--- config.mk ---
export PLATFORM = asap7
export DESIGN_NAME = sprite_loader_flat
export DESIGN_NICKNAME = d
export VERILOG_FILES = /design/src/rtl/sprite_pkg.sv /design/src/rtl/sprite_loader_if.sv /design/src/rtl/sprite_loader.sv /design/src/flat_wrapper.sv
export SDC_FILE = /design/constraint.sdc
export NUM_CORES = 1
export LEC_CHECK = 0
export BUFFER_PORTS_ARGS = -buffer_cell BUFx4_ASAP7_75t_R
export CAP_MARGIN = 15
export CORE_UTILIZATION = 50
export CORNER = BC
export CTS_BUF_LIST = BUFx4_ASAP7_75t_R
export DETAILED_ROUTE_END_ITERATION = 7
export GPL_ROUTABILITY_DRIVEN = 0
export PLACE_DENSITY = 0.86
export SLEW_MARGIN = 20
export SYNTH_ARGS = -nofsm -noshare
export SYNTH_HDL_FRONTEND = slang
export SYNTH_SLANG_ARGS = --single-unit
--- constraint.sdc ---
# times in ps, capacitances in fF
create_clock -name clock -period 210 [get_ports clock]
set_clock_uncertainty 10 [all_clocks]
set_input_delay 10.5 -clock clock [delete_from_list [all_inputs] [get_ports clock]]
set_output_delay 10.5 -clock clock [all_outputs]
set_load 3 [all_outputs]
--- src/rtl/sprite_pkg.sv ---
// sprite_pkg: shared sprite geometry, loader opcodes and loader FSM states.
package sprite_pkg;
  localparam int SPRITE_NUM = 8;
  localparam int SPRITE_SIZE = 4096;
  localparam int SPRITE_ADDR_SIZE = 11;
  localparam logic [7:0] OP_NOP = 8'h00;
  localparam logic [7:0] OP_LOAD = 8'h01;
  typedef enum logic [1:0] {IDLE, SELECT, DATA, DRAIN} loader_state_t;
endpackage

--- src/rtl/sprite_loader_if.sv ---
// sprite_loader_if: SPI byte stream in, sprite buffer writes and status out.
interface sprite_loader_if #(
  parameter int SPRITE_NUM = sprite_pkg::SPRITE_NUM,
  parameter int SPRITE_ADDR_SIZE = sprite_pkg::SPRITE_ADDR_SIZE
);
  logic rx_valid;
  logic [7:0] rx_data;
  logic frame_end;
  logic [$clog2(SPRITE_NUM)-1:0] w_select;
  logic w_en;
  logic [SPRITE_ADDR_SIZE:0] w_addr;
  logic [7:0] w_data;
  logic busy;
  logic done;
  logic err;
  modport master (
    input rx_valid, rx_data, frame_end,
    output w_select, w_en, w_addr, w_data, busy, done, err
  );
  modport slave (
    output rx_valid, rx_data, frame_end,
    input w_select, w_en, w_addr, w_data, busy, done, err
  );
endinterface

--- src/rtl/sprite_loader.sv ---
// sprite_loader: parses LOAD_SPRITE commands and issues one registered byte write per data byte.
module sprite_loader #(
  parameter int SPRITE_NUM = sprite_pkg::SPRITE_NUM,
  parameter int SPRITE_SIZE = sprite_pkg::SPRITE_SIZE,
  parameter int SPRITE_ADDR_SIZE = sprite_pkg::SPRITE_ADDR_SIZE
) (
  input logic clock,
  input logic reset_n,
  sprite_loader_if.master bus
);
  import sprite_pkg::*;
  localparam int SW = $clog2(SPRITE_NUM);
  localparam int AW = SPRITE_ADDR_SIZE + 1;
  loader_state_t state, byte_state, nxt_state;
  logic [AW-1:0] cnt;
  logic sel_ok, wr, last, bad, aborted;
  always_comb begin
    sel_ok = state == SELECT && bus.rx_valid && 32'(bus.rx_data) < SPRITE_NUM;
    wr = state == DATA && bus.rx_valid;
    last = wr && cnt == AW'(SPRITE_SIZE - 2);
    bad = bus.rx_valid && ((state == IDLE && bus.rx_data != OP_NOP && bus.rx_data != OP_LOAD) ||
                           (state == SELECT && !sel_ok));
    byte_state = !bus.rx_valid ? state :
                 bad ? DRAIN :
                 (state == IDLE && bus.rx_data == OP_LOAD) ? SELECT :
                 sel_ok ? DATA :
                 last ? IDLE : state;
    // frame_end acts on the state left behind by a coincident byte
    aborted = bus.frame_end && (byte_state == SELECT || byte_state == DATA);
    nxt_state = bus.frame_end ? IDLE : byte_state;
  end
  always_ff @(posedge clock or negedge reset_n) begin
    if (!reset_n) begin
      state <= IDLE;
      cnt <= '0;
      bus.w_select <= '0;
      bus.w_en <= 1'b0;
      bus.w_addr <= '0;
      bus.w_data <= '0;
      bus.busy <= 1'b0;
      bus.done <= 1'b0;
      bus.err <= 1'b0;
    end else begin
      state <= nxt_state;
      bus.w_en <= wr;
      bus.done <= last;
      bus.err <= bad || aborted;
      bus.busy <= nxt_state != IDLE;
      if (sel_ok) begin
        bus.w_select <= SW'(bus.rx_data);
        cnt <= '0;
      end
      if (wr) begin
        bus.w_addr <= cnt;
        bus.w_data <= bus.rx_data;
        cnt <= cnt + AW'(2);
      end
    end
  end
endmodule
--- src/flat_wrapper.sv ---
// flat-port wrapper written by rule: the top's interface ports become plain ports
module sprite_loader_flat import sprite_pkg::*;
#(
  parameter int SPRITE_NUM = sprite_pkg::SPRITE_NUM,
  parameter int SPRITE_SIZE = sprite_pkg::SPRITE_SIZE,
  parameter int SPRITE_ADDR_SIZE = sprite_pkg::SPRITE_ADDR_SIZE
)
  (clock, reset_n, bus_rx_valid, bus_rx_data, bus_frame_end, bus_w_select, bus_w_en, bus_w_addr, bus_w_data, bus_busy, bus_done, bus_err);
  sprite_loader_if #(.SPRITE_NUM(SPRITE_NUM), .SPRITE_ADDR_SIZE(SPRITE_ADDR_SIZE)) bus_i ();
  input logic clock;
  input logic reset_n;
  input wire logic [$bits(bus_i.rx_valid)-1:0] bus_rx_valid;
  input wire logic [$bits(bus_i.rx_data)-1:0] bus_rx_data;
  input wire logic [$bits(bus_i.frame_end)-1:0] bus_frame_end;
  output wire logic [$bits(bus_i.w_select)-1:0] bus_w_select;
  output wire logic [$bits(bus_i.w_en)-1:0] bus_w_en;
  output wire logic [$bits(bus_i.w_addr)-1:0] bus_w_addr;
  output wire logic [$bits(bus_i.w_data)-1:0] bus_w_data;
  output wire logic [$bits(bus_i.busy)-1:0] bus_busy;
  output wire logic [$bits(bus_i.done)-1:0] bus_done;
  output wire logic [$bits(bus_i.err)-1:0] bus_err;
  assign bus_i.rx_valid = bus_rx_valid;
  assign bus_i.rx_data = bus_rx_data;
  assign bus_i.frame_end = bus_frame_end;
  assign bus_w_select = bus_i.w_select;
  assign bus_w_en = bus_i.w_en;
  assign bus_w_addr = bus_i.w_addr;
  assign bus_w_data = bus_i.w_data;
  assign bus_busy = bus_i.busy;
  assign bus_done = bus_i.done;
  assign bus_err = bus_i.err;
  sprite_loader #(.SPRITE_NUM(SPRITE_NUM), .SPRITE_SIZE(SPRITE_SIZE), .SPRITE_ADDR_SIZE(SPRITE_ADDR_SIZE)) u_core (.clock(clock), .reset_n(reset_n), .bus(bus_i));
endmodule
### After elaboration in Yosys (flattened, before gate mapping)

Cells that the tools add are included.

* add/sub/neg operators: 1
* order comparisons: 1
* eq/ne operators: 7
* multiplexer cells: 8
* reductions and logical operators: 18

Operators by type and width (number)
* 12-bit two-way mux: 2
* 12-bit by 2-bit adder with 12-bit output (second input constant): 1
* 12-bit equality test (second input constant): 1
* 2-bit two-way mux: 6
* 1-bit logical AND: 10
* 8-bit by 1-bit equality test with 1-bit output (second input constant): 1
* 8-bit by 4-bit < comparator with 1-bit output (second input constant): 1
* 8-bit by 1-bit != test with 1-bit output (second input constant): 1
* 8-bit nonzero test: 1
* 2-bit by 1-bit equality test with 1-bit output (second input constant): 2
* 2-bit equality test (second input constant): 2
* 2-bit nonzero test: 2
* 1-bit logical OR: 3
* 2-bit logical NOT: 1
* 1-bit logical NOT: 1

* flip-flop bits (word level): 41
* input port bits: 12
* output and inout port bits: 27
* word-level logic and storage cells: 44

### Depth between registers and ports, before layout

Gate-level depths: netlist of run 1.

* depth after elaboration: 13
* mapped depth: 7
* mapped depth without buffers: 6

### Least setup slack after synthesis of run 1

No wires, ideal clock.

* kind: flip-flop to flip-flop
* from: register u_core.cnt[3]
* to: register, netlist name u_core.bus.done
* arrival time: 188.8 ps
* required time: 185.4 ps
* path slack: -3.4 ps
* cell stages (with the launch flop): 6
* path buffers: 0
* clock period less this slack: 213.4 ps
* path through: DFFASRHQNx1 -> OR5x1 -> OR3x2 -> OR2x2 -> OR5x1 -> INVx2

* cells in the longest elaborated chain, start to end: 2

RTL lines
* start: declaration: RTL line sprite_loader.sv:15 `logic [AW-1:0] cnt;`
* start signal: assignment: RTL line sprite_loader.sv:56 `cnt <= cnt + AW'(2);`
* 12-bit equality test: RTL line sprite_loader.sv:20 `last = wr && cnt == AW'(SPRITE_SIZE - 2);`
* 1-bit logical AND: RTL line sprite_loader.sv:20
* via u_core.last: RTL line sprite_loader.sv:16 `logic sel_ok, wr, last, bad, aborted;`

The timed path passes the listed nets, and every way through them passes these cells.
A chain may end at the register's enable or synchronous reset.

### Worst setup path after layout of run 1

* from: register u_core.state[1]
* to: register u_core.state[1]

* cells in the longest elaborated chain, start to end: 10

RTL lines
* start: declaration: RTL line sprite_loader.sv:14 `loader_state_t state, byte_state, nxt_state;`
* start signal: assignment: RTL line sprite_loader.sv:44 `state <= nxt_state;`
* branches (longest 8 deep; another with 2-bit equality test)
* 2-bit two-way mux *: RTL line sprite_loader.sv:23 `byte_state = !bus.rx_valid ? state :`
* 2-bit two-way mux *: RTL line sprite_loader.sv:30 `nxt_state = bus.frame_end ? IDLE : byte_state;`
* via u_core.nxt_state[1]: RTL line sprite_loader.sv:14

Mark *: on every way through the listed nets, which the timed path passes.

==> impl_metrics.py, run 1 <==
metrics = {
    "status": {
        "status": "complete, no violations",
    },
    "sta": {
        "worst_slew_pin_slew_ps": 128,
        "post-route-min-period_ps": 199,
        "whs_ps": 1.21,
        "hold_viol": 0,
        "clock.fmax_mhz": 5030,
        "fin_crit_sh_pct": 94.7,
        "slew_headroom_pct": 59.9,
        "slew_violations": 0,
        "setup_violations": 0,
        "rsz0062_at_grt": "false",
    },
    "setup_path": {
        "crit_path_start_kind": "flip-flop",
        "cp_max_fo": 9,
        "crit_path_start": "u_core.state[1]$_DFF_PN0_",
        "crit_path_end": "u_core.state[1]$_DFF_PN0_",
        "worstRegToRegCells": 6,
        "cp_data_required_time_ps": 231,
        "critical_path_class": "flip-flop to flip-flop",
        "worstSetupEndpointType": "flip-flop",
        "r2r_setup_slack_ps": 11,
        "r2r_end": "u_core.state[1]$_DFF_PN0_",
        "reg2reg_from": "u_core.state[1]$_DFF_PN0_",
        "arrival_ps": 219,
    },
    "power": {
        "power.leakage_nw": 18.4,
        "ir_worst_vdd_uv": 5380,
        "power_density_mw_per_mm2": 22900,
    },
    "cts": {
        "clk_pin_slew_ps": 18,
        "cts.sinks": 39,
        "cts_buffer_depth": 2,
        "clock_latency_ps": 42,
        "cts_max_level": 2,
        "numCtsBuffers": 5,
        "cts_tree": "built",
        "cts_resized": 0,
        "clockRootBuffer": "BUFx4",
    },
    "final_layout": {
        "final-seq-area_um2": 14.8,
        "drive_gt1_share_pct": 37.5,
        "multi_input_area_um2": 9.90,
        "synthToLayoutAreaGrowth_pct": 36.7,
        "final_nets": 313,
        "postLayoutCoreUtil_pct": 69.5,
        "antenna_cells": 0,
        "fillCellCount": 258,
    },
    "die": {
        "die_h_um": 9.38,
        "start_util_pct": 50.8,
        "io_pins": 39,
        "rows": 27,
        "chipWidth_um": 9.38,
        "dieArea_um2": 87.9,
        "coreArea_um2": 53.5,
    },
    "global_routing": {
        "m2_usage_pct": 15.6,
        "grt_busiest_layer": "M3",
        "grt_pass1_vias": 1981,
        "grt_max_degree": 40,
        "grt_pass1_wl_um": 893,
        "grt_use_m4_pct": 4.03,
        "grt_use_m3_pct": 17.4,
        "gr-usage-all-layers_pct": 8.05,
        "grt-ovfl-total": 0,
    },
    "detailed_routing": {
        "drtAntennaViolNets": 0,
        "wl_um": 535,
        "via_count": 2071,
        "wl_per_cell_um": 1.51,
        "drc": 0,
        "drt-initial-drc-count": 34,
        "routed_via_density": 5.83,
        "firstDrtPassIters": 4,
    },
    "yosys": {
        "ys_types": 26,
        "syn_inst": 190,
        "syn_area_per_cell_um2": 0.143,
        "ys_seq_area_share_pct": 54.3,
        "yosysWarnings": 1,
        "synth_area_leaders": "DFFASRHQNx1 54%, INVx1 6.3%, AO21x1 5.8%, NAND2x1 5.8%, OA21x2 5.3%",
        "synth_top_area_share_pct": 54.3,
        "yosysTopAreaCell": "DFFASRHQNx1",
        "syn-cell-area_um2": 27.2,
        "synth_seq_cells": 39,
    },
    "worst_hold_path": {
        "min_path_type": "primary input to flip-flop",
    },
    "flow_run": {
        "cap_violations": 0,
    },
    "place": {
        "io_buffers": 37,
        "place_hpwl_um": 376,
    },
}
==> Yosys cell counts <==
cell type,number
OR3x2,1
AOI21x1,5
INVx1,39
OA211x2,1
INVx2,1
OR2x2,2
NAND2x1,18
OA21x2,14
BUFx6f,1
TIEHIx1,1
AND2x2,13
OAI22x1,1
AO21x1,18
OR5x1,5
TIELOx1,1
OR4x1,5
DFFASRHQNx1,39
XNOR2x1,1
BUFx3,1
AO22x1,1
NOR2x1,2
OR3x1,3
AO32x1,1
BUFx2,6
OAI21x1,8
AND3x1,2
==> registers in the layout, summed over array words and instances, names as in the netlist <==
| signal | flops |
|---|---|
| u_core.bus.busy | 1 |
| u_core.bus.done | 1 |
| u_core.bus.err | 1 |
| u_core.bus.w_addr | 11 |
| u_core.bus.w_data | 8 |
| u_core.bus.w_en | 1 |
| u_core.bus.w_select | 3 |
| u_core.cnt | 11 |
| u_core.state | 2 |
==> routing by layer <==
layer / vias up / wire length (um)
M7: - / 0
M6: 0 / 0
M5: 0 / 14
M4: 20 / 67
M3: 154 / 283
M2: 1114 / 170
M1: 783 / -
==> repair_timing <==
item                                   CTS  global route
hold buffers                            22             0
setup buffers                            0             0
endpoints found under the hold margin   54             0
==> final cells by class <==
| type | instances | area share [%] |
|---|---|---|
| flip-flops and latches | 39 | 39.7 |
| multi-input cells | 101 | 26.6 |
| repair buffers | 74 | 18.1 |
| inverters | 40 | 4.74 |
| tie cells | 40 | 4.70 |
| well taps | 54 | 4.23 |
| clock buffers | 5 | 1.37 |
| clock inverters | 2 | 0.431 |
==> power breakdown <==
group          internal, mW  switching (mW)  leakage (nW)
Combinational         0.181           0.168          13.5
Clock                0.0628          0.0947         0.495
Sequential            0.316          0.0285          4.39
Total                 0.560           0.291          18.4
==> how the worst min path moves through the flow <==
stage                   start                            endpoint  slack, ps  cells past startpoint
2_1_floorplan         reset_n           u_core.bus.busy$_DFF_PN0_        -16                      0
3_3_place_gp    bus_frame_end           u_core.state[1]$_DFF_PN0_         14                      2
3_5_place_dp    bus_frame_end           u_core.bus.busy$_DFF_PN0_         14                      2
4_1_cts        bus_rx_data[1]    u_core.bus.w_data[1]$_DFFE_PN0P_        0.5                      4
5_1_grt        bus_rx_data[1]  u_core.bus.w_select[1]$_DFFE_PN0P_        0.7                      4
6_report       bus_rx_data[1]    u_core.bus.w_data[1]$_DFFE_PN0P_          1                      4
==> cell usage in the layout, fill, tap and decap left out, types with 8 or more instances in the layout <==
cell type	count
AND2x2	13
AO21x1	18
BUFx2	22
BUFx3	14
BUFx4	42
DFFASRHQNx1	39
INVx1	39
NAND2x1	18
OA21x2	14
OAI21x1	8
TIEHIx1	39
==> stage by stage <==
step / total power, mW / cells / setup TNS [ps] / worst slack (ps) / instance area [um2]
2_1_floorplan: 0.558 / 228 / -0.373 / -0.373 / 28.9
3_3_place_gp: 0.686 / 326 / 0 / 21.4 / 34.9
3_5_place_dp: 0.691 / 326 / 0 / 20.7 / 34.9
4_1_cts: 0.854 / 355 / 0 / 14.9 / 37.2
5_1_grt: 0.878 / 355 / 0 / 6.17 / 37.2
6_report: 0.851 / 355 / 0 / 11.1 / 37.2
==> cell families (layout without fill, tap and decap cells) <==
kind of cell	count (synthesis)	in the layout	synth area share, %
DFF	39	39	54.3
and+or+nand+nor	51	51	17.3
other	2	40	0.322
xor gates and xnor gates	1	1	0.643
buffers and inverters	48	121	8.95
AOI/OAI and AO/OA	49	49	18.5
==> critical path, stage by stage (launching register included) <==
cell	delay, ps
DFFASRHQNx1	52
NAND2x1	16
OR3x1	41
INVx1	22
NOR2x1	18
AOI21x1	11
BUFx2	14
Power figures use the tool's default switching activity.
==> run 2, diff against run 1 <==
Settings changed: CORE_UTILIZATION 50 to 52, PLACE_DENSITY 0.86 to 0.88.
==> run 2 against run 1 <==
  * Combinational power hardly changed
  * Core utilization up 4.1 points
  * Final area decreased by 0.24%
  * Die area is 3.0% lower
  * Sequential power about the same
  * Critical path type unchanged
  * Largest cell class unchanged
  * Largest power group unchanged
==> impl_metrics.py, run 2 (synthesis results as in run 1) <==
metrics = {
    "status": {
        "status": "complete, no violations",
    },
    "setup_path": {
        "crit_chain": "INVx1, OR3x1, INVx1, BUFx6f, NAND2x1, AO21x1, OAI21x1",
        "cp_max_fo": 35,
        "slowest_stage": "DFFASRHQNx1",
        "crit_top_cell": "INVx1",
        "worstSetupEndpointType": "flip-flop",
        "critical_path_class": "flip-flop to flip-flop",
        "r2r_setup_slack_ps": 16,
        "cp_top_family": "buffers and inverters",
        "arrival_ps": 213,
        "crit_path_start_kind": "flip-flop",
        "critPathBufInv": 3,
        "critPathMaxStageDelay_ps": 44,
        "cp_data_required_time_ps": 229,
    },
    "worst_hold_path": {
        "min_path_type": "primary input to flip-flop",
    },
    "final_layout": {
        "reg_top3": "u_core.bus.w_addr (11), u_core.cnt (11), u_core.bus.w_data (8)",
        "drive_gt1_share_pct": 37.3,
        "final-seq-area_um2": 14.8,
        "final_cell_area_um2": 37.1,
        "final_cell_mix": "43 x BUFx4, 39 x INVx1, 39 x DFFASRHQNx1, 39 x TIEHIx1, 22 x BUFx2",
        "fillCellCount": 219,
        "final_common_cell": "BUFx4",
        "antenna_cells": 0,
        "multi_input_area_um2": 9.90,
        "final_nets": 311,
        "synthToLayoutAreaGrowth_pct": 36.4,
        "postLayoutCoreUtil_pct": 73.6,
        "fin_cells": 352,
    },
    "cts": {
        "numCtsBuffers": 5,
        "clockRootBuffer": "BUFx4",
        "clk_pin_slew_ps": 19,
        "cts_max_level": 2,
        "post_cts.repair.setup_buffers": 0,
        "cts_tree": "built",
        "cts_buffer_depth": 2,
        "cts.sinks": 39,
        "clock_latency_ps": 42,
    },
    "power": {
        "switching_power_mw": 0.291,
        "power_mw": 0.861,
        "p_seq_share_pct": 39.9,
        "combPwrFrac_pct": 40.5,
        "power_density_mw_per_mm2": 23200,
        "p_int_mw": 0.570,
        "power.leakage_nw": 18.4,
        "pwr-share-clk_pct": 19.6,
        "p_sw_share_pct": 33.8,
        "ir_worst_vdd_uv": 5190,
    },
    "global_routing": {
        "grt_pass1_wl_um": 839,
        "grt_use_m3_pct": 15.2,
        "grt-ovfl-total": 0,
        "grt_max_degree": 40,
        "grt_pass1_vias": 1884,
        "grt_busiest_layer": "M2",
        "gr-usage-all-layers_pct": 7.61,
        "m2_usage_pct": 16.2,
        "grt_use_m4_pct": 3.61,
    },
    "sta": {
        "fin_crit_sh_pct": 92.6,
        "post-route-min-period_ps": 194,
        "slew_violations": 0,
        "setup_violations": 0,
        "worst_slack_ps": 15.6,
        "whs_ps": 0.368,
        "hold_viol": 0,
        "timing.setup.tns_ps": 0,
        "rsz0062_at_grt": "false",
        "slew_headroom_pct": 59.6,
        "clock.fmax_mhz": 5140,
        "worst_slew_pin_slew_ps": 129,
    },
    "die": {
        "coreArea_um2": 50.4,
        "die_h_um": 9.23,
        "rows": 26,
        "io_pins": 39,
        "dieArea_um2": 85.2,
        "start_util_pct": 54.0,
        "chipWidth_um": 9.23,
    },
    "detailed_routing": {
        "wl_um": 498,
        "firstDrtPassIters": 4,
        "routed_via_density": 5.65,
        "drtAntennaViolNets": 0,
        "drc": 0,
        "drt-initial-drc-count": 21,
        "wl_per_cell_um": 1.41,
        "via_count": 1988,
    },
    "place": {
        "place_hpwl_um": 361,
        "io_buffers": 37,
        "place_inst": 322,
        "dp_slack_ps": 19.8,
        "placed_cell_area_um2": 34.7,
    },
    "flow_run": {
        "cap_violations": 0,
    },
}
## run 2: changes by cell type in the layout (fill, tap and decap cells not counted)
cell	previous run	this run
BUFx4	42	43
BUFx3	14	11
INVx3	1	2
INVx4	1	0
BUFx6f	1	2
## run 2: power by group through the flow
stage	registers, mW	logic, mW	clock network, mW
floorplan	0.360	0.197	0
global placement	0.349	0.337	0
detailed placement	0.351	0.340	0
CTS	0.344	0.350	0.170
global route	0.347	0.363	0.175
finish	0.344	0.348	0.169
## run 2: layout make-up
type                    count  area share (%)
repair buffers             72            17.9
multi-input cells         101            26.7
clock inverters             2           0.393
inverters                  40            4.75
clock buffers               6            1.65
tie cells                  40            4.72
well taps                  52            4.09
flip-flops and latches     39            39.8
## run 2: worst paths after layout
path                                                          to  cells past startpoint                        startpoint
min in group asynchronous              u_core.bus.w_en$_DFF_PN0_                      3                           reset_n
worst max register to register         u_core.cnt[2]$_DFFE_PN0P_                      7         u_core.state[0]$_DFF_PN0_
max in group asynchronous             u_core.cnt[10]$_DFFE_PN0P_                      3                           reset_n
worst min-delay path            u_core.bus.w_data[2]$_DFFE_PN0P_                      4                    bus_rx_data[2]
worst max-delay path                   u_core.cnt[2]$_DFFE_PN0P_                      7         u_core.state[0]$_DFF_PN0_
worst min register to register  u_core.bus.w_addr[9]$_DFFE_PN0P_                      1  u_core.bus.w_addr[9]$_DFFE_PN0P_
## run 2: worst reg2reg max path, stage delays in order, from the launching register on
cell	delay (ps)
DFFASRHQNx1	44
INVx1	14
OR3x1	27
INVx1	10
BUFx6f	24
NAND2x1	25
AO21x1	22
OAI21x1	6
## run 2: repair_timing
| action | 4_1_cts | 5_1_grt |
|---|---|---|
| resized for setup | 0 | 0 |
| hold buffers | 21 | 1 |
| hold endpoints to repair | 54 | 1 |
## run 2: per-layer routing
metal  routed length (um)  share of wire [%]
M7                      0                  0
M6                      0                  0
M5                     17                3.4
M4                     51                 10
M3                    249                 50
M2                    179                 36
